--- src/rtl/alu_seq_pkg.sv ---
// alu_seq_pkg: opcode and FSM state types
// shared by the sequential ALU and its shifter.
package alu_seq_pkg;

  typedef enum logic [2:0] {
    ALU_ADD = 3'd0,
    ALU_ADC = 3'd1,
    ALU_SUB = 3'd2,
    ALU_SLL = 3'd3,
    ALU_SRL = 3'd4,
    ALU_XOR = 3'd5,
    ALU_AND = 3'd6,
    ALU_OR  = 3'd7
  } alu_op_t;

  typedef enum logic {
    IDLE  = 1'b0,
    SHIFT = 1'b1
  } alu_state_t;

  function automatic logic is_shift(
    input alu_op_t op
  );
    return (op == ALU_SLL) ||
           (op == ALU_SRL);
  endfunction

endpackage

--- src/rtl/alu_seq_shift_unit.sv ---
// alu_shift_unit: iterative 1-bit/cycle shifter.
// Used when ALU_BARREL_SHIFT_EN is undefined.
module alu_shift_unit #(
  parameter int W  = 8,
  parameter int SW = $clog2(W) + 1
) (
  input  logic          i_clk,
  input  logic          i_reset,
  input  logic          i_load,
  input  logic          i_step,
  input  logic          i_left,
  input  logic [W-1:0]  i_din,
  input  logic [SW-1:0] i_amt,
  output logic          o_busy,
  output logic          o_finish,
  output logic [W-1:0]  o_next,
  output logic          o_next_bit
);

  logic [W-1:0]  r_sreg;
  logic [SW-1:0] r_cnt;
  logic          r_left;

  // Load operand and count, then shift one bit per step.
  always_ff @(posedge i_clk) begin
    if (i_reset) begin
      r_sreg <= '0;
      r_cnt  <= '0;
      r_left <= 1'b0;
    end else if (i_load) begin
      r_sreg <= i_din;
      r_cnt  <= i_amt;
      r_left <= i_left;
    end else if (i_step && o_busy) begin
      r_sreg <= o_next;
      r_cnt  <= r_cnt - SW'(1);
    end
  end

  assign o_busy   = (r_cnt != '0);
  assign o_finish = (r_cnt == SW'(1));

  // Value and bit-out of the next shift step.
  assign o_next = r_left
    ? {r_sreg[W-2:0], 1'b0}
    : {1'b0, r_sreg[W-1:1]};
  assign o_next_bit = r_left
    ? r_sreg[W-1]
    : r_sreg[0];

endmodule

--- src/rtl/alu_seq.sv ---
// alu_seq: clocked ALU with Start/Busy/Done handshake.
// ALU_BARREL_SHIFT_EN selects a single-cycle barrel shifter.
module alu_seq
  import alu_seq_pkg::*;
#(
  parameter int W   = 8,
  parameter int Ops = 3,
  parameter int SW  = $clog2(W) + 1
) (
  input  logic           Clk,
  input  logic           Reset,
  input  logic           Start,
  input  logic [Ops-1:0] OP,
  input  logic [W-1:0]   InputA,
  input  logic [W-1:0]   InputB,
  output logic           Busy,
  output logic           Done,
  output logic [W-1:0]   Out,
  output logic           Zero,
  output logic           Carry,
  output logic           Parity,
  output logic           Odd
);

  localparam logic [W-1:0]  LP_BMAX = W'(W);
  localparam logic [SW-1:0] LP_KMAX = SW'(W);

  alu_state_t   r_state;
  logic [W-1:0] r_out;
  logic         r_carry;
  logic         r_done;

  alu_op_t      w_op;
  logic [SW-1:0] w_k;
  logic [W-1:0] w_b;
  logic         w_cin;
  logic [W:0]   w_sum;
  logic [W-1:0] w_res;
  logic         w_cout;
  logic         w_cupd;
  logic         w_multi;
  logic [W-1:0] w_sl_val;
  logic [W-1:0] w_sr_val;
  logic         w_sl_c;
  logic         w_sr_c;
  logic         w_sh_busy;
  logic         w_sh_fin;
  logic [W-1:0] w_sh_val;
  logic         w_sh_bit;

  assign w_op = alu_op_t'(OP);

  // Shift amount saturates at W.
  assign w_k = (InputB >= LP_BMAX)
    ? LP_KMAX : InputB[SW-1:0];

  // SUB is A + ~B + 1; ADC folds in the carry.
  assign w_b   = (w_op == ALU_SUB) ? ~InputB : InputB;
  assign w_cin = (w_op == ALU_SUB) ? 1'b1 :
                 (w_op == ALU_ADC) ? r_carry : 1'b0;
  assign w_sum = {1'b0, InputA} + {1'b0, w_b}
               + {{W{1'b0}}, w_cin};

`ifdef ALU_BARREL_SHIFT_EN
  logic [W:0] w_bl;
  logic [W:0] w_br;

  // Extra bit catches the last bit shifted out.
  assign w_bl     = {1'b0, InputA} << w_k;
  assign w_br     = {InputA, 1'b0} >> w_k;
  assign w_sl_val = w_bl[W-1:0];
  assign w_sl_c   = w_bl[W];
  assign w_sr_val = w_br[W:1];
  assign w_sr_c   = w_br[0];
  assign w_multi  = 1'b0;
  assign w_sh_busy = 1'b0;
  assign w_sh_fin  = 1'b0;
  assign w_sh_val  = '0;
  assign w_sh_bit  = 1'b0;
`else
  logic w_load;

  // Single-cycle path only sees shifts with k=0.
  assign w_sl_val = InputA;
  assign w_sr_val = InputA;
  assign w_sl_c   = 1'b0;
  assign w_sr_c   = 1'b0;
  assign w_multi  = is_shift(w_op) && (w_k != '0);
  assign w_load   = (r_state == IDLE) && Start
                  && w_multi;

  alu_shift_unit #(
    .W  (W),
    .SW (SW)
  ) u_shift (
    .i_clk      (Clk),
    .i_reset    (Reset),
    .i_load     (w_load),
    .i_step     (r_state == SHIFT),
    .i_left     (w_op == ALU_SLL),
    .i_din      (InputA),
    .i_amt      (w_k),
    .o_busy     (w_sh_busy),
    .o_finish   (w_sh_fin),
    .o_next     (w_sh_val),
    .o_next_bit (w_sh_bit)
  );
`endif

  // Single-cycle result and carry select.
  always_comb begin
    w_res  = '0;
    w_cout = 1'b0;
    w_cupd = 1'b0;
    unique case (w_op)
      ALU_ADD, ALU_ADC, ALU_SUB: begin
        w_res  = w_sum[W-1:0];
        w_cout = w_sum[W];
        w_cupd = 1'b1;
      end
      ALU_SLL: begin
        w_res  = w_sl_val;
        w_cout = w_sl_c;
        w_cupd = (w_k != '0);
      end
      ALU_SRL: begin
        w_res  = w_sr_val;
        w_cout = w_sr_c;
        w_cupd = (w_k != '0);
      end
      ALU_XOR: w_res = InputA ^ InputB;
      ALU_AND: w_res = InputA & InputB;
      ALU_OR:  w_res = InputA | InputB;
      default: w_res = '0;
    endcase
  end

  // Control FSM with registered result, carry and Done.
  always_ff @(posedge Clk) begin
    if (Reset) begin
      r_state <= IDLE;
      r_out   <= '0;
      r_carry <= 1'b0;
      r_done  <= 1'b0;
    end else begin
      r_done <= 1'b0;
      unique case (r_state)
        IDLE: begin
          if (Start) begin
            if (w_multi) begin
              r_state <= SHIFT;
            end else begin
              r_out  <= w_res;
              r_done <= 1'b1;
              if (w_cupd) r_carry <= w_cout;
            end
          end
        end
        SHIFT: begin
          if (w_sh_fin) begin
            r_out   <= w_sh_val;
            r_carry <= w_sh_bit;
            r_done  <= 1'b1;
            r_state <= IDLE;
          end else if (!w_sh_busy) begin
            r_state <= IDLE;
          end
        end
        default: r_state <= IDLE;
      endcase
    end
  end

  assign Busy   = (r_state == SHIFT);
  assign Done   = r_done;
  assign Out    = r_out;
  assign Carry  = r_carry;
  assign Zero   = (r_out == '0);
  assign Parity = ^r_out;
  assign Odd    = r_out[0];

endmodule

--- config.mk ---
export PLATFORM = asap7
export DESIGN_NAME = alu_seq
export DESIGN_NICKNAME = d
export VERILOG_FILES = /design/src/rtl/alu_seq_pkg.sv /design/src/rtl/alu_seq_shift_unit.sv /design/src/rtl/alu_seq.sv
export SDC_FILE = /design/constraint.sdc
export NUM_CORES = 1
export LEC_CHECK = 0
export BUFFER_PORTS_ARGS = -buffer_cell BUFx2_ASAP7_75t_R
export CORE_MARGIN = 1
export CORE_UTILIZATION = 45
export CORNER = TC
export CTS_CLUSTER_DIAMETER = 50
export DETAILED_ROUTE_END_ITERATION = 12
export GPL_ROUTABILITY_DRIVEN = 1
export GPL_TIMING_DRIVEN = 0
export HOLD_SLACK_MARGIN = 8.0
export PLACE_DENSITY = 0.74
export SYNTH_ARGS = -nofsm -noshare
export SYNTH_HDL_FRONTEND = slang
export SYNTH_SLANG_ARGS = --single-unit
--- constraint.sdc ---
# times in ps, capacitances in fF
create_clock -name Clk -period 540 [get_ports Clk]
set_input_delay 108 -clock Clk [delete_from_list [all_inputs] [get_ports Clk]]
set_output_delay 108 -clock Clk [all_outputs]
set_load 2 [all_outputs]
# == Yosys cells after proc, flatten, opt, wreduce, memory -nomap -nowiden ==
# Index checks and enable logic that the tools add are counted.
# classes
reduce_logical,15
bitwise,5
mux,31
n_eq_ne,12
n_lt_le_gt_ge,1
addsub,3
# op_table
cell,count
$mux W8,7
$pmux W8 S5,1
$pmux W8 S2,1
$mux W1,15
$eq A3 B3 Y1 const B,4
$mux W4,3
$add A8 B8 Y9,1
$add A9 B1 Y9,1
$and A8 B8 Y8,1
$ge A8 B4 Y1 const B,1
$logic_not A8 Y1,1
$not A8 Y8,1
$or A8 B8 Y8,1
$pmux W1 S2,4
$reduce_bool A4 Y1,2
$reduce_xor A8 Y1,1
$xor A8 B8 Y8,1
$eq A3 B2 Y1 const B,2
$ne A2 B2 Y1 const B,3
$eq A4 B1 Y1 const B,1
$logic_and A1 B1 Y1,4
$reduce_and A4 Y1,1
$sub A4 B1 Y4 const B,1
$eq A3 B1 Y1 const B,1
8 further kinds,8
# word_totals
input_bits,22
wordCells,74
regBits,24

# == Depth between registers and ports, before layout ==
# Gate-level depths: netlist (run 1).
# logic_depth
word_depth,9
mapped_depth,14
mapped_depth_nobuf,12

# == Modules after synthesis ==
# From an unflattened synthesis (run 1), not the netlist that was laid out.
# hier_totals
hier_cells,401
hier_area_um2,45.111
# modules_own_cells
module,n_inst,cells_each,area_each_um2
alu_seq,1,297,33.155
alu_shift_unit,1,104,11.956

# == Least setup slack after synthesis (run 1) ==
# OpenSTA, ideal clock, no wires.
# synth_timing
path_kind,input to register
from,in OP[2]
to,reg r_out[4] (netlist: Out[4])
arrival_ps,501.5
n_path_buf,2
setup_ps,20.3
path_stages,14
slack_ps,18.2
cell_sequence,BUFx6f > INVx2 > AND3x2 > BUFx3 > XNOR2x2 > FAx1 > FAx1 > INVx1 > AO221x1 > OA22x2 > XNOR2x2 > AO221x1 > OR4x1 > AOI221x1
# synth_via
elab_chain_cells,8
word_cells_on_any_way,23
classes_between,add/sub (2); eq/ne (8); mux (7); reduce/logical (6)
# synth_lines
item,line_no,rtl
"start, declared",alu_seq.sv:13,"input logic [Ops-1:0] OP,"
$eq A3 B2 Y1 / $eq A3 B1 Y1 (equally long branches),--,
$mux W8 / $mux W1 (equally long branches),"alu_seq.sv:58, alu_seq.sv:60",
$add A8 B8 Y9 / $mux W1 (equally long branches),"alu_seq.sv:61, alu_seq.sv:59",
$add A9 B1 Y9,alu_seq.sv:62,"+ {{W{1'b0}}, w_cin};"
$pmux W8 S5,alu_seq.sv:115,unique case (w_op)
$mux W8,alu_seq.sv:150,if (w_multi) begin
$mux W8,alu_seq.sv:149,if (Start) begin
$pmux W8 S2,alu_seq.sv:147,unique case (r_state)
"end signal, assigned",alu_seq.sv:153,r_out <= w_res;
"end signal, assigned",alu_seq.sv:161,r_out <= w_sh_val;
"end, declared",alu_seq.sv:29,logic [W-1:0] r_out;
# Several ways; a longest one is shown, not always the timed one. The select of a mux whose other input is x is not followed.
# A chain may end at the register's enable or synchronous reset.

# == Final worst setup path (run 1) ==
# layout_timing
from,in OP[0]
to,reg r_out[4] (netlist: Out[4])
# Same word-level chain as after synthesis.

==> impl_results.html, run 1 <==
<table>
<tr><th>Metric</th><th>Value</th></tr>
<tr><th colspan="2">Status</th></tr>
<tr><td>Run status</td><td>complete, no violations</td></tr>
<tr><th colspan="2">STA</th></tr>
<tr><td>Time the worst path needs with I/O delays and setup</td><td>518.5 ps</td></tr>
<tr><td>Final setup fails</td><td>0</td></tr>
<tr><td>Part of the cycle the worst path needs</td><td>96.02%</td></tr>
<tr><td>Count of final max-slew check failures</td><td>0</td></tr>
<tr><td>Remaining max-slew budget at the tightest pin</td><td>78.01%</td></tr>
<tr><td>Achievable frequency</td><td>1929 MHz</td></tr>
<tr><td>Worst Skew</td><td>5.347 ps</td></tr>
<tr><td>Actual transition at the worst max-transition pin</td><td>70.38 ps</td></tr>
<tr><td>Final setup slack of the worst path</td><td>21.51 ps</td></tr>
<tr><td>Endpoints failing hold</td><td>0</td></tr>
<tr><td>Unrepaired setup endpoints after global routing</td><td>false</td></tr>
<tr><th colspan="2">Clocking</th></tr>
<tr><td>CTS root buffer</td><td>BUFx2</td></tr>
<tr><td>Number of buffers created by CTS</td><td>3</td></tr>
<tr><td>Setup bufs post-CTS</td><td>0</td></tr>
<tr><td>Number of H-tree levels</td><td>1</td></tr>
<tr><td>Insertion delay to the later sink of the worst-skew pair</td><td>52 ps</td></tr>
<tr><td>Clock slew at reported path FFs</td><td>45 ps</td></tr>
<tr><td>Hold-fix buffer count after cts</td><td>0</td></tr>
<tr><td>TritonCTS sink count</td><td>24</td></tr>
<tr><td>TritonCTS clock tree</td><td>built</td></tr>
<tr><td>CTS max path bufs</td><td>2</td></tr>
<tr><td>PostCTS Resize Cnt</td><td>0</td></tr>
<tr><th colspan="2">Pwr</th></tr>
<tr><td>Power per Cell Area</td><td>3917 nW/um^2</td></tr>
<tr><td>Portion of total power attributed to the clock network</td><td>14.2%</td></tr>
<tr><td>Switching component of the power</td><td>0.05913 mW</td></tr>
<tr><td>P_leak</td><td>35.41 nW</td></tr>
<tr><td>Cell internal power dissipation</td><td>0.1085 mW</td></tr>
<tr><td>Total Power</td><td>0.1677 mW</td></tr>
<tr><td>Maximum vdd drop</td><td>0.001580 V</td></tr>
<tr><td>Sequential Power Share</td><td>35.9%</td></tr>
<tr><td>Switching part of the total</td><td>35.26%</td></tr>
<tr><td>Power share of the combinational group</td><td>49.9%</td></tr>
<tr><th colspan="2">GRT</th></tr>
<tr><td>Most crowded layer after global routing</td><td>M2</td></tr>
<tr><td>M3 Resource Use GR</td><td>18.36%</td></tr>
<tr><td>Total routing usage reported by global routing</td><td>8.671%</td></tr>
<tr><td>Vias in the first global route</td><td>3,020</td></tr>
<tr><td>Largest net degree at the start of global routing</td><td>15</td></tr>
<tr><td>M2 global-route usage</td><td>20.28%</td></tr>
<tr><td>Grt total ovfl</td><td>0</td></tr>
<tr><td>Wire length of the first global-routing pass</td><td>1411 um</td></tr>
<tr><td>GR Layer Usage M4</td><td>1.227%</td></tr>
<tr><th colspan="2">Drt</th></tr>
<tr><td>Detailed router's first-iteration violation count</td><td>117</td></tr>
<tr><td>Number of optimization iterations in the first detailed-route pass</td><td>4</td></tr>
<tr><td>Vias per inst</td><td>7.415</td></tr>
<tr><td>Average wire per standard cell</td><td>2.041 um</td></tr>
<tr><td>Post-route ant nets</td><td>0</td></tr>
<tr><td>DRC violation count after routing</td><td>0</td></tr>
<tr><td>Routed Wire Length</td><td>890 um</td></tr>
<tr><td>Routed vias</td><td>3,233</td></tr>
<tr><th colspan="2">Critical path</th></tr>
<tr><td>Worst Reg-to-Reg Cells</td><td>11</td></tr>
<tr><td>Worst path arrival time</td><td>555 ps</td></tr>
<tr><td>R2R Path End</td><td>Out[4]</td></tr>
<tr><td>End point of the critical path</td><td>Out[4]</td></tr>
<tr><td>Critical path's largest stage delay</td><td>43 ps</td></tr>
<tr><td>Slowest stage cell on the critical path</td><td>XNOR2x2</td></tr>
<tr><td>Sort of element at the end of the critical path</td><td>flip-flop</td></tr>
<tr><td>Max FO, Critical Path</td><td>10</td></tr>
<tr><td>Category of the critical setup timing path</td><td>in2reg</td></tr>
<tr><td>Ordered list of cells on the worst path</td><td>BUFx2 -&gt; INVx1 -&gt; AND3x2 -&gt; BUFx3 -&gt; XNOR2x2 -&gt; FAx1 -&gt; FAx1 -&gt; INVx1 -&gt; AO221x1 -&gt; OA22x2 -&gt; XNOR2x2 -&gt; AO221x1 -&gt; OR4x1 -&gt; AOI221x1</td></tr>
<tr><td>Startpoint of the worst-slack reg-to-reg timing path</td><td>Carry</td></tr>
<tr><td>Startpoint type of the worst setup path</td><td>input port</td></tr>
<tr><td>Worst path required time</td><td>577 ps</td></tr>
<tr><td>Launching instance or port of the critical path</td><td>OP[0]</td></tr>
<tr><td>FF-to-FF setup slack</td><td>116 ps</td></tr>
<tr><th colspan="2">Floorplanning</th></tr>
<tr><td>Io pins</td><td>36</td></tr>
<tr><td>Die Ht</td><td>11.26 um</td></tr>
<tr><td>Initial core utilization</td><td>47.13%</td></tr>
<tr><td>Num rows</td><td>33</td></tr>
<tr><td>Core area</td><td>81.79 sq um</td></tr>
<tr><td>DIE WIDTH</td><td>11.26 um</td></tr>
<tr><td>Area of the die</td><td>126.7 sq um</td></tr>
<tr><th colspan="2">Placed design</th></tr>
<tr><td>Number of buffer cells added on primary ports</td><td>28</td></tr>
<tr><td>Worst slack after detailed placement</td><td>-30.44 ps</td></tr>
<tr><td>Placed Instance Area</td><td>42.52 sq um</td></tr>
<tr><td>Detailed Place HPWL</td><td>699.2 um</td></tr>
<tr><td>Weighted congestion at the end of routability-driven global placement</td><td>0.5594</td></tr>
<tr><th colspan="2">Logic synthesis</th></tr>
<tr><td>Complex-gate fraction of the synthesized area</td><td>34.04%</td></tr>
<tr><td>Post-synthesis share of cell area spent on xor and xnor gates</td><td>11.23%</td></tr>
<tr><td>Post-synthesis adder-cell area fraction</td><td>1.059%</td></tr>
<tr><td>Post-Syn Area</td><td>38.55 sq um</td></tr>
<tr><td>Post-synth net total</td><td>362</td></tr>
<tr><td>Async S/R FF share, synth</td><td>0%</td></tr>
<tr><td>Simple logic cell fraction of the synthesized area</td><td>25.57%</td></tr>
<tr><td>Count of synthesis-stage warnings from yosys</td><td>1</td></tr>
<tr><td>Part of the Yosys area used for sequential elements</td><td>18.15%</td></tr>
<tr><td>Dominant combinational cell family by area after synthesis</td><td>compound AO/OA/AOI/OAI gates</td></tr>
<tr><td>Cells after Synth</td><td>338</td></tr>
<tr><td>Synthesis-stage register bit count</td><td>24</td></tr>
<tr><td>Main synth FF type</td><td>DFFHQNx1</td></tr>
<tr><td>Synthesized area per cell</td><td>0.1141 sq um</td></tr>
<tr><td>Number of distinct library cells after synthesis</td><td>37</td></tr>
<tr><th colspan="2">Cells and area</th></tr>
<tr><td>Most common cell after layout, fill and taps aside</td><td>BUFx2</td></tr>
<tr><td>Most used cells in the layout excluding fill and tap cells</td><td>50 x BUFx2, 40 x INVx1, 30 x AO21x1</td></tr>
<tr><td>Filler cell count</td><td>496</td></tr>
<tr><td>Share of post-route cells with drive strength above 1</td><td>43.78%</td></tr>
<tr><td>ANT cells</td><td>0</td></tr>
<tr><td>Area grow syn2layout</td><td>11.04%</td></tr>
<tr><td>Number of nets in the layout</td><td>395</td></tr>
<tr><td>Final std cell area, no fill</td><td>42.81 sq um</td></tr>
<tr><th colspan="2">Worst hold path</th></tr>
<tr><td>Type of the tightest min-delay check</td><td>reg2reg</td></tr>
<tr><th colspan="2">Job</th></tr>
<tr><td>Max-capacitance violation count</td><td>0</td></tr>
</table>
## state kept, by name, indices dropped and copies added (netlist names)
signal	cells
u_shift.r_sreg	8
Carry	1
Out	8
u_shift.r_cnt	4
Done	1
Busy	1
u_shift.r_left	1
## cells by family (layout without fill, tap and decap cells)
kind of cell,after synthesis,after routing
xor gates and xnor gates,27,27
AOI/OAI and AO/OA,110,110
buffers and inverters,66,98
DFF,24,24
and+or+nand+nor,109,109
adders and majority gates,2,2
## per-stage QoR
stage / TNS (ps) / hold slack (ps) / cells / utilization (%)
after floorplan: 0 / 64.35 / 338 / -
after global placement: -32.73 / 67.50 / 432 / 51.98
after detailed placement: -46.66 / 69.29 / 432 / 51.98
after CTS: 0 / 68.83 / 436 / 52.34
after global routing: 0 / 72.22 / 436 / 52.34
final: 0 / 69.08 / 436 / 52.34
## cells in the mapped netlist, types with 3 or more instances
cell type  count  area share, %
AND3x1        19            4.3
OR2x2         13            3.0
NOR2x1         6            1.4
OR3x1         19            4.3
OA21x2        10            2.6
AOI221x1       3            1.6
AO21x1        30            6.8
DFFHQNx1      24             18
OR5x1          3           0.91
OA211x2       23            7.0
BUFx3          3           0.68
INVx1         40            4.5
AOI21x1        5            1.5
OAI21x1        7            2.1
AND4x1         7            1.9
AO221x1        8            3.0
AND2x2        23            5.2
BUFx2         19            3.6
NAND2x1       12            2.7
XNOR2x2       20            8.3
AOI22x1        3            1.1
AO32x1        10            3.0
XOR2x2         7            2.9
OR4x1          4            1.1
## how the worst min path moves through the flow
stage,endpoint,depth (start not counted),slack [ps],from
2_1_floorplan,Out[2],1,64,Out[2]
3_3_place_gp,Out[2],1,67,Out[2]
3_5_place_dp,Out[2],1,69,Out[2]
4_1_cts,Out[2],1,69,Out[2]
5_1_grt,Out[2],1,72,Out[2]
6_report,Out[2],1,69,Out[2]
## power groups by stage
stage          sequential (mW)  combinational, mW  clock, mW
4_1_cts                 0.0602             0.0837     0.0237
5_1_grt                 0.0605             0.0871     0.0251
2_1_floorplan           0.0620             0.0685          0
3_5_place_dp            0.0625             0.0836          0
3_3_place_gp            0.0625             0.0829          0
6_report                0.0602             0.0838     0.0238
## critical path, delay by kind of cell
family	cells	cell delay (ps)
buffers and inverters	4	97
AND/OR/NAND/NOR	2	84
adder cells (fa/ha/maj)	2	71
XOR/XNOR	2	79
AO/OA/AOI/OAI	4	113
## layer usage
metal | wire [um] | vias to the layer above
M2 | 335 | 1746
M4 | 91 | 22
M1 | - | 1272
M7 | 0 | -
M5 | 19 | 0
M6 | 0 | 0
M3 | 443 | 193
## cell type report
class,count,area [sq um],share of cell area (%)
timing repair buffer,28,2.041,4.768
clock buffer,3,0.2187,0.5109
sequential,24,6.998,16.35
clock inverter,1,0.07290,0.1703
tap,66,1.925,4.496
inverter,42,1.895,4.428
buffer,24,1.939,4.530
multi-input combinational,248,27.72,64.75
Power figures use the tool's default switching activity.
==> run 2: changes to the inputs <==
- CORE_UTILIZATION: 45 -> 64
- PLACE_DENSITY: 0.74 -> 0.95
- clock period: 540 -> 650 ps (I/O delays scaled with it)
==> impl_results.html, run 2 (synthesized netlist as in run 1, its figures left out) <==
<table>
<tr><th>Metric</th><th>Value</th></tr>
<tr><th colspan="2">GRT</th></tr>
<tr><td>Grt total ovfl</td><td>0</td></tr>
<tr><td>Total routing usage reported by global routing</td><td>10.95%</td></tr>
<tr><td>Largest net degree at the start of global routing</td><td>15</td></tr>
<tr><td>M2 global-route usage</td><td>24.56%</td></tr>
<tr><td>Wire length of the first global-routing pass</td><td>1383 um</td></tr>
<tr><td>Most crowded layer after global routing</td><td>M2</td></tr>
<tr><td>GR Layer Usage M4</td><td>1.476%</td></tr>
<tr><td>M3 Resource Use GR</td><td>23.50%</td></tr>
<tr><td>Vias in the first global route</td><td>3,021</td></tr>
<tr><th colspan="2">STA</th></tr>
<tr><td>Worst Skew</td><td>7.161 ps</td></tr>
<tr><td>Count of final max-slew check failures</td><td>0</td></tr>
<tr><td>Final setup fails</td><td>0</td></tr>
<tr><td>Actual transition at the worst max-transition pin</td><td>75.43 ps</td></tr>
<tr><td>Remaining max-slew budget at the tightest pin</td><td>76.43%</td></tr>
<tr><td>Part of the cycle the worst path needs</td><td>83.60%</td></tr>
<tr><td>Time the worst path needs with I/O delays and setup</td><td>543.4 ps</td></tr>
<tr><td>Achievable frequency</td><td>1840 MHz</td></tr>
<tr><td>Endpoints failing hold</td><td>0</td></tr>
<tr><td>Setup tns final</td><td>0 ps</td></tr>
<tr><td>Unrepaired setup endpoints after global routing</td><td>false</td></tr>
<tr><th colspan="2">Critical path</th></tr>
<tr><td>Ordered list of cells on the worst path</td><td>BUFx2 -&gt; INVx1 -&gt; AND3x2 -&gt; BUFx3 -&gt; XNOR2x2 -&gt; FAx1 -&gt; FAx1 -&gt; INVx1 -&gt; AO221x1 -&gt; OA22x2 -&gt; XNOR2x2 -&gt; AO221x1 -&gt; OR4x1 -&gt; AOI221x1</td></tr>
<tr><td>Max FO, Critical Path</td><td>10</td></tr>
<tr><td>R2R Path End</td><td>Out[4]</td></tr>
<tr><td>Category of the critical setup timing path</td><td>in2reg</td></tr>
<tr><td>Worst path required time</td><td>685 ps</td></tr>
<tr><td>Startpoint type of the worst setup path</td><td>input port</td></tr>
<tr><td>Launching instance or port of the critical path</td><td>OP[0]</td></tr>
<tr><td>Sort of element at the end of the critical path</td><td>flip-flop</td></tr>
<tr><td>End point of the critical path</td><td>Out[4]</td></tr>
<tr><td>Worst path arrival time</td><td>579 ps</td></tr>
<tr><td>FF-to-FF setup slack</td><td>227 ps</td></tr>
<tr><td>Slowest stage cell on the critical path</td><td>FAx1</td></tr>
<tr><td>Critical path's largest stage delay</td><td>44 ps</td></tr>
<tr><td>Worst Reg-to-Reg Cells</td><td>11</td></tr>
<tr><td>Startpoint of the worst-slack reg-to-reg timing path</td><td>Carry</td></tr>
<tr><th colspan="2">Pwr</th></tr>
<tr><td>Power per Cell Area</td><td>3284 nW/um^2</td></tr>
<tr><td>Sequential Power Share</td><td>35.8%</td></tr>
<tr><td>P_leak</td><td>35.41 nW</td></tr>
<tr><td>Switching component of the power</td><td>0.04942 mW</td></tr>
<tr><td>Switching part of the total</td><td>35.40%</td></tr>
<tr><td>Power share of the combinational group</td><td>49.8%</td></tr>
<tr><td>Cell internal power dissipation</td><td>0.09017 mW</td></tr>
<tr><td>Maximum vdd drop</td><td>0.0009172 V</td></tr>
<tr><td>Portion of total power attributed to the clock network</td><td>14.4%</td></tr>
<tr><th colspan="2">Drt</th></tr>
<tr><td>Average wire per standard cell</td><td>2.042 um</td></tr>
<tr><td>Vias per inst</td><td>7.857</td></tr>
<tr><td>Routed Wire Length</td><td>870 um</td></tr>
<tr><td>Detailed router's first-iteration violation count</td><td>113</td></tr>
<tr><td>Routed vias</td><td>3,347</td></tr>
<tr><td>DRC violation count after routing</td><td>0</td></tr>
<tr><td>Number of optimization iterations in the first detailed-route pass</td><td>4</td></tr>
<tr><td>Post-route ant nets</td><td>0</td></tr>
<tr><th colspan="2">Worst hold path</th></tr>
<tr><td>Hold Crit Start</td><td>Out[2]</td></tr>
<tr><td>Type of the tightest min-delay check</td><td>reg2reg</td></tr>
<tr><th colspan="2">Floorplanning</th></tr>
<tr><td>Initial core utilization</td><td>66.04%</td></tr>
<tr><td>Die Ht</td><td>9.761 um</td></tr>
<tr><td>Area of the die</td><td>95.28 sq um</td></tr>
<tr><td>DIE WIDTH</td><td>9.761 um</td></tr>
<tr><td>Io pins</td><td>36</td></tr>
<tr><td>Num rows</td><td>28</td></tr>
<tr><td>Core area</td><td>58.38 sq um</td></tr>
<tr><th colspan="2">Clocking</th></tr>
<tr><td>Number of H-tree levels</td><td>1</td></tr>
<tr><td>TritonCTS sink count</td><td>24</td></tr>
<tr><td>PostCTS Resize Cnt</td><td>0</td></tr>
<tr><td>CTS max path bufs</td><td>2</td></tr>
<tr><td>Number of buffers created by CTS</td><td>3</td></tr>
<tr><td>Clock slew at reported path FFs</td><td>43 ps</td></tr>
<tr><td>Hold-fix buffer count after cts</td><td>0</td></tr>
<tr><td>TritonCTS clock tree</td><td>built</td></tr>
<tr><td>CTS root buffer</td><td>BUFx2</td></tr>
<tr><td>Insertion delay to the later sink of the worst-skew pair</td><td>53 ps</td></tr>
<tr><td>Setup bufs post-CTS</td><td>0</td></tr>
<tr><th colspan="2">Placed design</th></tr>
<tr><td>Detailed Place HPWL</td><td>684.4 um</td></tr>
<tr><td>Weighted congestion at the end of routability-driven global placement</td><td>0.5563</td></tr>
<tr><td>Number of buffer cells added on primary ports</td><td>28</td></tr>
<tr><td>Placed Instance Area</td><td>42.22 sq um</td></tr>
<tr><th colspan="2">Cells and area</th></tr>
<tr><td>Final std cell area, no fill</td><td>42.52 sq um</td></tr>
<tr><td>Most used cells in the layout excluding fill and tap cells</td><td>50 x BUFx2, 40 x INVx1, 30 x AO21x1</td></tr>
<tr><td>Number of nets in the layout</td><td>395</td></tr>
<tr><td>Area grow syn2layout</td><td>10.29%</td></tr>
<tr><td>Share of post-route cells with drive strength above 1</td><td>43.78%</td></tr>
<tr><td>Most common cell after layout, fill and taps aside</td><td>BUFx2</td></tr>
<tr><td>Filler cell count</td><td>294</td></tr>
<tr><td>ANT cells</td><td>0</td></tr>
<tr><th colspan="2">Job</th></tr>
<tr><td>Max-capacitance violation count</td><td>0</td></tr>
<tr><th colspan="2">Status</th></tr>
<tr><td>Run status</td><td>complete, no violations</td></tr>
</table>
## run 2: power groups by stage
stage               clock [mW]  combinational [mW]  sequential, mW
floorplan                    0              0.0569          0.0515
global placement             0              0.0681          0.0518
detailed placement           0              0.0691          0.0519
CTS                     0.0200              0.0692          0.0499
global route            0.0213              0.0719          0.0501
finish                  0.0202              0.0695          0.0499
## run 2: worst min path at each step
stage | cells past startpoint | slack (ps) | to
after floorplan | 1 | 64 | Out[2]
after global placement | 1 | 66 | Out[2]
after detailed placement | 1 | 68 | Out[2]
after CTS | 1 | 67 | Out[2]
after global routing | 1 | 70 | Out[2]
final | 1 | 67 | Out[2]
## run 2: stage by stage
stage	hold WS, ps	setup WS, ps	utilization, %	power, mW	instances
after global routing	69.94	95.43	72.83	0.1433	426
after detailed placement	67.89	55.57	72.33	0.1210	422
after CTS	66.80	109.6	72.83	0.1391	426
after global placement	66.33	58.65	72.33	0.1199	422
final	67.16	106.6	72.83	0.1396	426
after floorplan	64.35	106.2	-	0.1084	338
## run 2: critical path: cells and delay by family
family / cells / cell delay, ps
AO/OA/AOI/OAI: 4 / 112
buffers and inverters: 4 / 97
AND/OR/NAND/NOR: 2 / 83
XOR/XNOR: 2 / 79
adder cells (fa/ha/maj): 2 / 75
## run 2: cell type report
cell class	count	area (sq um)	share of cell area, %
Timing Repair Buffer	28	2.041	4.801
Inverter	42	1.895	4.458
Clock inverter	1	0.07290	0.1715
Tap cell	56	1.633	3.841
Clock buffer	3	0.2187	0.5144
Buffer	24	1.939	4.561
Sequential cell	24	6.998	16.46
Multi-Input combinational cell	248	27.72	65.19
## run 2: metal layers
layer | vias to the layer above | wire [um]
M1 | 1272 | -
M2 | 1786 | 294
M3 | 269 | 451
M5 | 0 | 25
M7 | - | 0
M6 | 0 | 0
M4 | 20 | 99
==> run 3: changes to the inputs <==
- CORE_UTILIZATION: 64 -> 60
- PLACE_DENSITY: 0.95 -> 0.91
- clock period: 650 -> 519 ps (I/O delays scaled with it)
==> impl_results.html, run 3 (synthesized netlist as in run 1, its figures left out) <==
<table>
<tr><th>Metric</th><th>Value</th></tr>
<tr><th colspan="2">Drt</th></tr>
<tr><td>DRC violation count after routing</td><td>0</td></tr>
<tr><td>M2 routed wirelength after detailed routing</td><td>285 um</td></tr>
<tr><td>Average wire per standard cell</td><td>2.047 um</td></tr>
<tr><td>Detailed router's first-iteration violation count</td><td>124</td></tr>
<tr><td>Routed Wire Length</td><td>878 um</td></tr>
<tr><td>Max Used Layer</td><td>M5</td></tr>
<tr><td>Vias per inst</td><td>7.765</td></tr>
<tr><td>M3 wire length</td><td>454 um</td></tr>
<tr><td>Detailed-routed wire length on M4</td><td>112 um</td></tr>
<tr><td>Number of optimization iterations in the first detailed-route pass</td><td>4</td></tr>
<tr><td>Post-route ant nets</td><td>0</td></tr>
<tr><td>Routed vias</td><td>3,331</td></tr>
<tr><th colspan="2">Placed design</th></tr>
<tr><td>Worst slack after detailed placement</td><td>-51.26 ps</td></tr>
<tr><td>Weighted congestion at the end of routability-driven global placement</td><td>0.5864</td></tr>
<tr><td>Detailed Place HPWL</td><td>696 um</td></tr>
<tr><td>Number of buffer cells added on primary ports</td><td>28</td></tr>
<tr><th colspan="2">STA</th></tr>
<tr><td>Post-Route Hold Slack</td><td>66.85 ps</td></tr>
<tr><td>Endpoints failing hold</td><td>0</td></tr>
<tr><td>Remaining max-slew budget at the tightest pin</td><td>78.60%</td></tr>
<tr><td>Time the worst path needs with I/O delays and setup</td><td>509.1 ps</td></tr>
<tr><td>Count of final max-slew check failures</td><td>0</td></tr>
<tr><td>Final setup slack of the worst path</td><td>9.937 ps</td></tr>
<tr><td>Worst Skew</td><td>4.968 ps</td></tr>
<tr><td>Unrepaired setup endpoints after global routing</td><td>false</td></tr>
<tr><td>Actual transition at the worst max-transition pin</td><td>68.49 ps</td></tr>
<tr><td>Final setup fails</td><td>0</td></tr>
<tr><td>Part of the cycle the worst path needs</td><td>98.09%</td></tr>
<tr><td>Achievable frequency</td><td>1964 MHz</td></tr>
<tr><th colspan="2">Critical path</th></tr>
<tr><td>Category of the critical setup timing path</td><td>in2reg</td></tr>
<tr><td>R2R Path End</td><td>Out[4]</td></tr>
<tr><td>Worst path arrival time</td><td>544 ps</td></tr>
<tr><td>Startpoint of the worst-slack reg-to-reg timing path</td><td>Carry</td></tr>
<tr><td>Worst path required time</td><td>554 ps</td></tr>
<tr><td>Sort of element at the end of the critical path</td><td>flip-flop</td></tr>
<tr><td>Worst Reg-to-Reg Cells</td><td>11</td></tr>
<tr><td>Startpoint type of the worst setup path</td><td>input port</td></tr>
<tr><td>Max FO, Critical Path</td><td>10</td></tr>
<tr><td>FF-to-FF setup slack</td><td>100 ps</td></tr>
<tr><th colspan="2">Floorplanning</th></tr>
<tr><td>Num rows</td><td>29</td></tr>
<tr><td>Area of the die</td><td>100.3 sq um</td></tr>
<tr><td>Core area</td><td>62.15 sq um</td></tr>
<tr><td>Die Ht</td><td>10.02 um</td></tr>
<tr><td>DIE WIDTH</td><td>10.02 um</td></tr>
<tr><td>Initial core utilization</td><td>62.02%</td></tr>
<tr><td>Io pins</td><td>36</td></tr>
<tr><th colspan="2">Status</th></tr>
<tr><td>Run status</td><td>complete, no violations</td></tr>
<tr><th colspan="2">GRT</th></tr>
<tr><td>Vias in the first global route</td><td>3,032</td></tr>
<tr><td>Wire length of the first global-routing pass</td><td>1379 um</td></tr>
<tr><td>Largest net degree at the start of global routing</td><td>14</td></tr>
<tr><td>Total routing usage reported by global routing</td><td>10.60%</td></tr>
<tr><td>Grt total ovfl</td><td>0</td></tr>
<tr><th colspan="2">Cells and area</th></tr>
<tr><td>Most used cells in the layout excluding fill and tap cells</td><td>50 x BUFx2, 40 x INVx1, 30 x AO21x1</td></tr>
<tr><td>Share of post-route cells with drive strength above 1</td><td>43.94%</td></tr>
<tr><td>Number of nets in the layout</td><td>396</td></tr>
<tr><td>Most common cell after layout, fill and taps aside</td><td>BUFx2</td></tr>
<tr><td>Filler cell count</td><td>350</td></tr>
<tr><td>Area used by multi-input combinational logic</td><td>27.72 sq um</td></tr>
<tr><td>ANT cells</td><td>0</td></tr>
<tr><td>Area grow syn2layout</td><td>10.78%</td></tr>
<tr><td>Register area</td><td>6.998 sq um</td></tr>
<tr><th colspan="2">Pwr</th></tr>
<tr><td>Power per Cell Area</td><td>4139 nW/um^2</td></tr>
<tr><td>Portion of total power attributed to the clock network</td><td>15.1%</td></tr>
<tr><td>Cell internal power dissipation</td><td>0.1158 mW</td></tr>
<tr><td>Switching part of the total</td><td>34.45%</td></tr>
<tr><td>Maximum vdd drop</td><td>0.001169 V</td></tr>
<tr><td>Total Power</td><td>0.1768 mW</td></tr>
<tr><td>Power share of the combinational group</td><td>49.5%</td></tr>
<tr><td>Switching component of the power</td><td>0.06089 mW</td></tr>
<tr><td>Sequential Power Share</td><td>35.4%</td></tr>
<tr><td>P_leak</td><td>35.58 nW</td></tr>
<tr><th colspan="2">Clocking</th></tr>
<tr><td>Hold-fix buffer count after cts</td><td>0</td></tr>
<tr><td>Number of H-tree levels</td><td>1</td></tr>
<tr><td>Insertion delay to the later sink of the worst-skew pair</td><td>51 ps</td></tr>
<tr><td>CTS root buffer</td><td>BUFx2</td></tr>
<tr><td>TritonCTS clock tree</td><td>built</td></tr>
<tr><td>Clock slew at reported path FFs</td><td>41 ps</td></tr>
<tr><td>Number of buffers created by CTS</td><td>3</td></tr>
<tr><td>PostCTS Resize Cnt</td><td>0</td></tr>
<tr><td>TritonCTS sink count</td><td>24</td></tr>
<tr><td>CTS max path bufs</td><td>2</td></tr>
<tr><th colspan="2">Worst hold path</th></tr>
<tr><td>Hold Crit Start</td><td>Out[2]</td></tr>
<tr><td>Hold EP</td><td>Out[2]</td></tr>
<tr><td>Type of the tightest min-delay check</td><td>reg2reg</td></tr>
<tr><td>Hold depth</td><td>1</td></tr>
<tr><th colspan="2">Job</th></tr>
<tr><td>Max-capacitance violation count</td><td>0</td></tr>
</table>
==> run 3: cell count changes in the layout (fill, tap and decap cells not counted), sizes merged <==
| cell | change |
|---|---|
| INV | -1 |
| BUF | +2 |
==> run 3: routing by layer <==
layer,up-vias,GRT usage (%)
M3,262,23.13
M7,-,0
M6,0,0
M1,1274,-
M5,0,3.021
M4,26,1.796
M2,1769,22.85
==> run 3: critical path, stage by stage <==
cell      delay (ps)
BUFx2             16
INVx1             23
AND3x2            41
BUFx3             33
XNOR2x2           42
FAx1              37
FAx1              30
INVx1             23
AO221x1           38
OA22x2            29
XNOR2x2           35
AO221x1           29
OR4x1             42
AOI221x1          17
==> run 3: worst max-delay path by stage <==
stage / start / cells after the start / end
floorplan: OP[2] / 14 / Out[4]
global placement: OP[0] / 14 / Out[4]
detailed placement: OP[0] / 14 / Out[4]
CTS: OP[0] / 14 / Out[4]
global route: OP[0] / 14 / Out[4]
finish: OP[0] / 14 / Out[4]
==> run 3: through the flow <==
step,util [%],TNS (ps),cells,area (sq um)
2_1_floorplan,-,0,338,38.55
3_3_place_gp,68.03,-107.4,424,42.28
3_5_place_dp,68.03,-128.7,424,42.28
4_1_cts,68.57,0,428,42.62
5_1_grt,68.71,0,429,42.70
6_report,68.71,0,429,42.70
==> run 3: cell type report <==
class                           instances  area share (%)
Buffer                                 24           4.541
Multi-Input combinational cell        248           64.90
Timing Repair Buffer                   29           4.985
Clock buffer                            4          0.7853
Inverter                               42           4.438
Tap cell                               58           3.960
Sequential cell                        24           16.39
==> run 3: power by group through the flow <==
| stage | Combinational, mW | Clock [mW] | Sequential, mW |
|---|---|---|---|
| floorplan | 0.0712 | 0 | 0.0645 |
| global placement | 0.0854 | 0 | 0.0649 |
| detailed placement | 0.0868 | 0 | 0.0651 |
| CTS | 0.0868 | 0.0264 | 0.0626 |
| global route | 0.0906 | 0.0279 | 0.0629 |
| finish | 0.0874 | 0.0267 | 0.0626 |
==> run 3: what timing repair did <==
action                                  in CTS  in global routing
setup buffers                                0                  1
hold endpoints to repair                     0                  0
endpoints found under the setup margin       0                  1
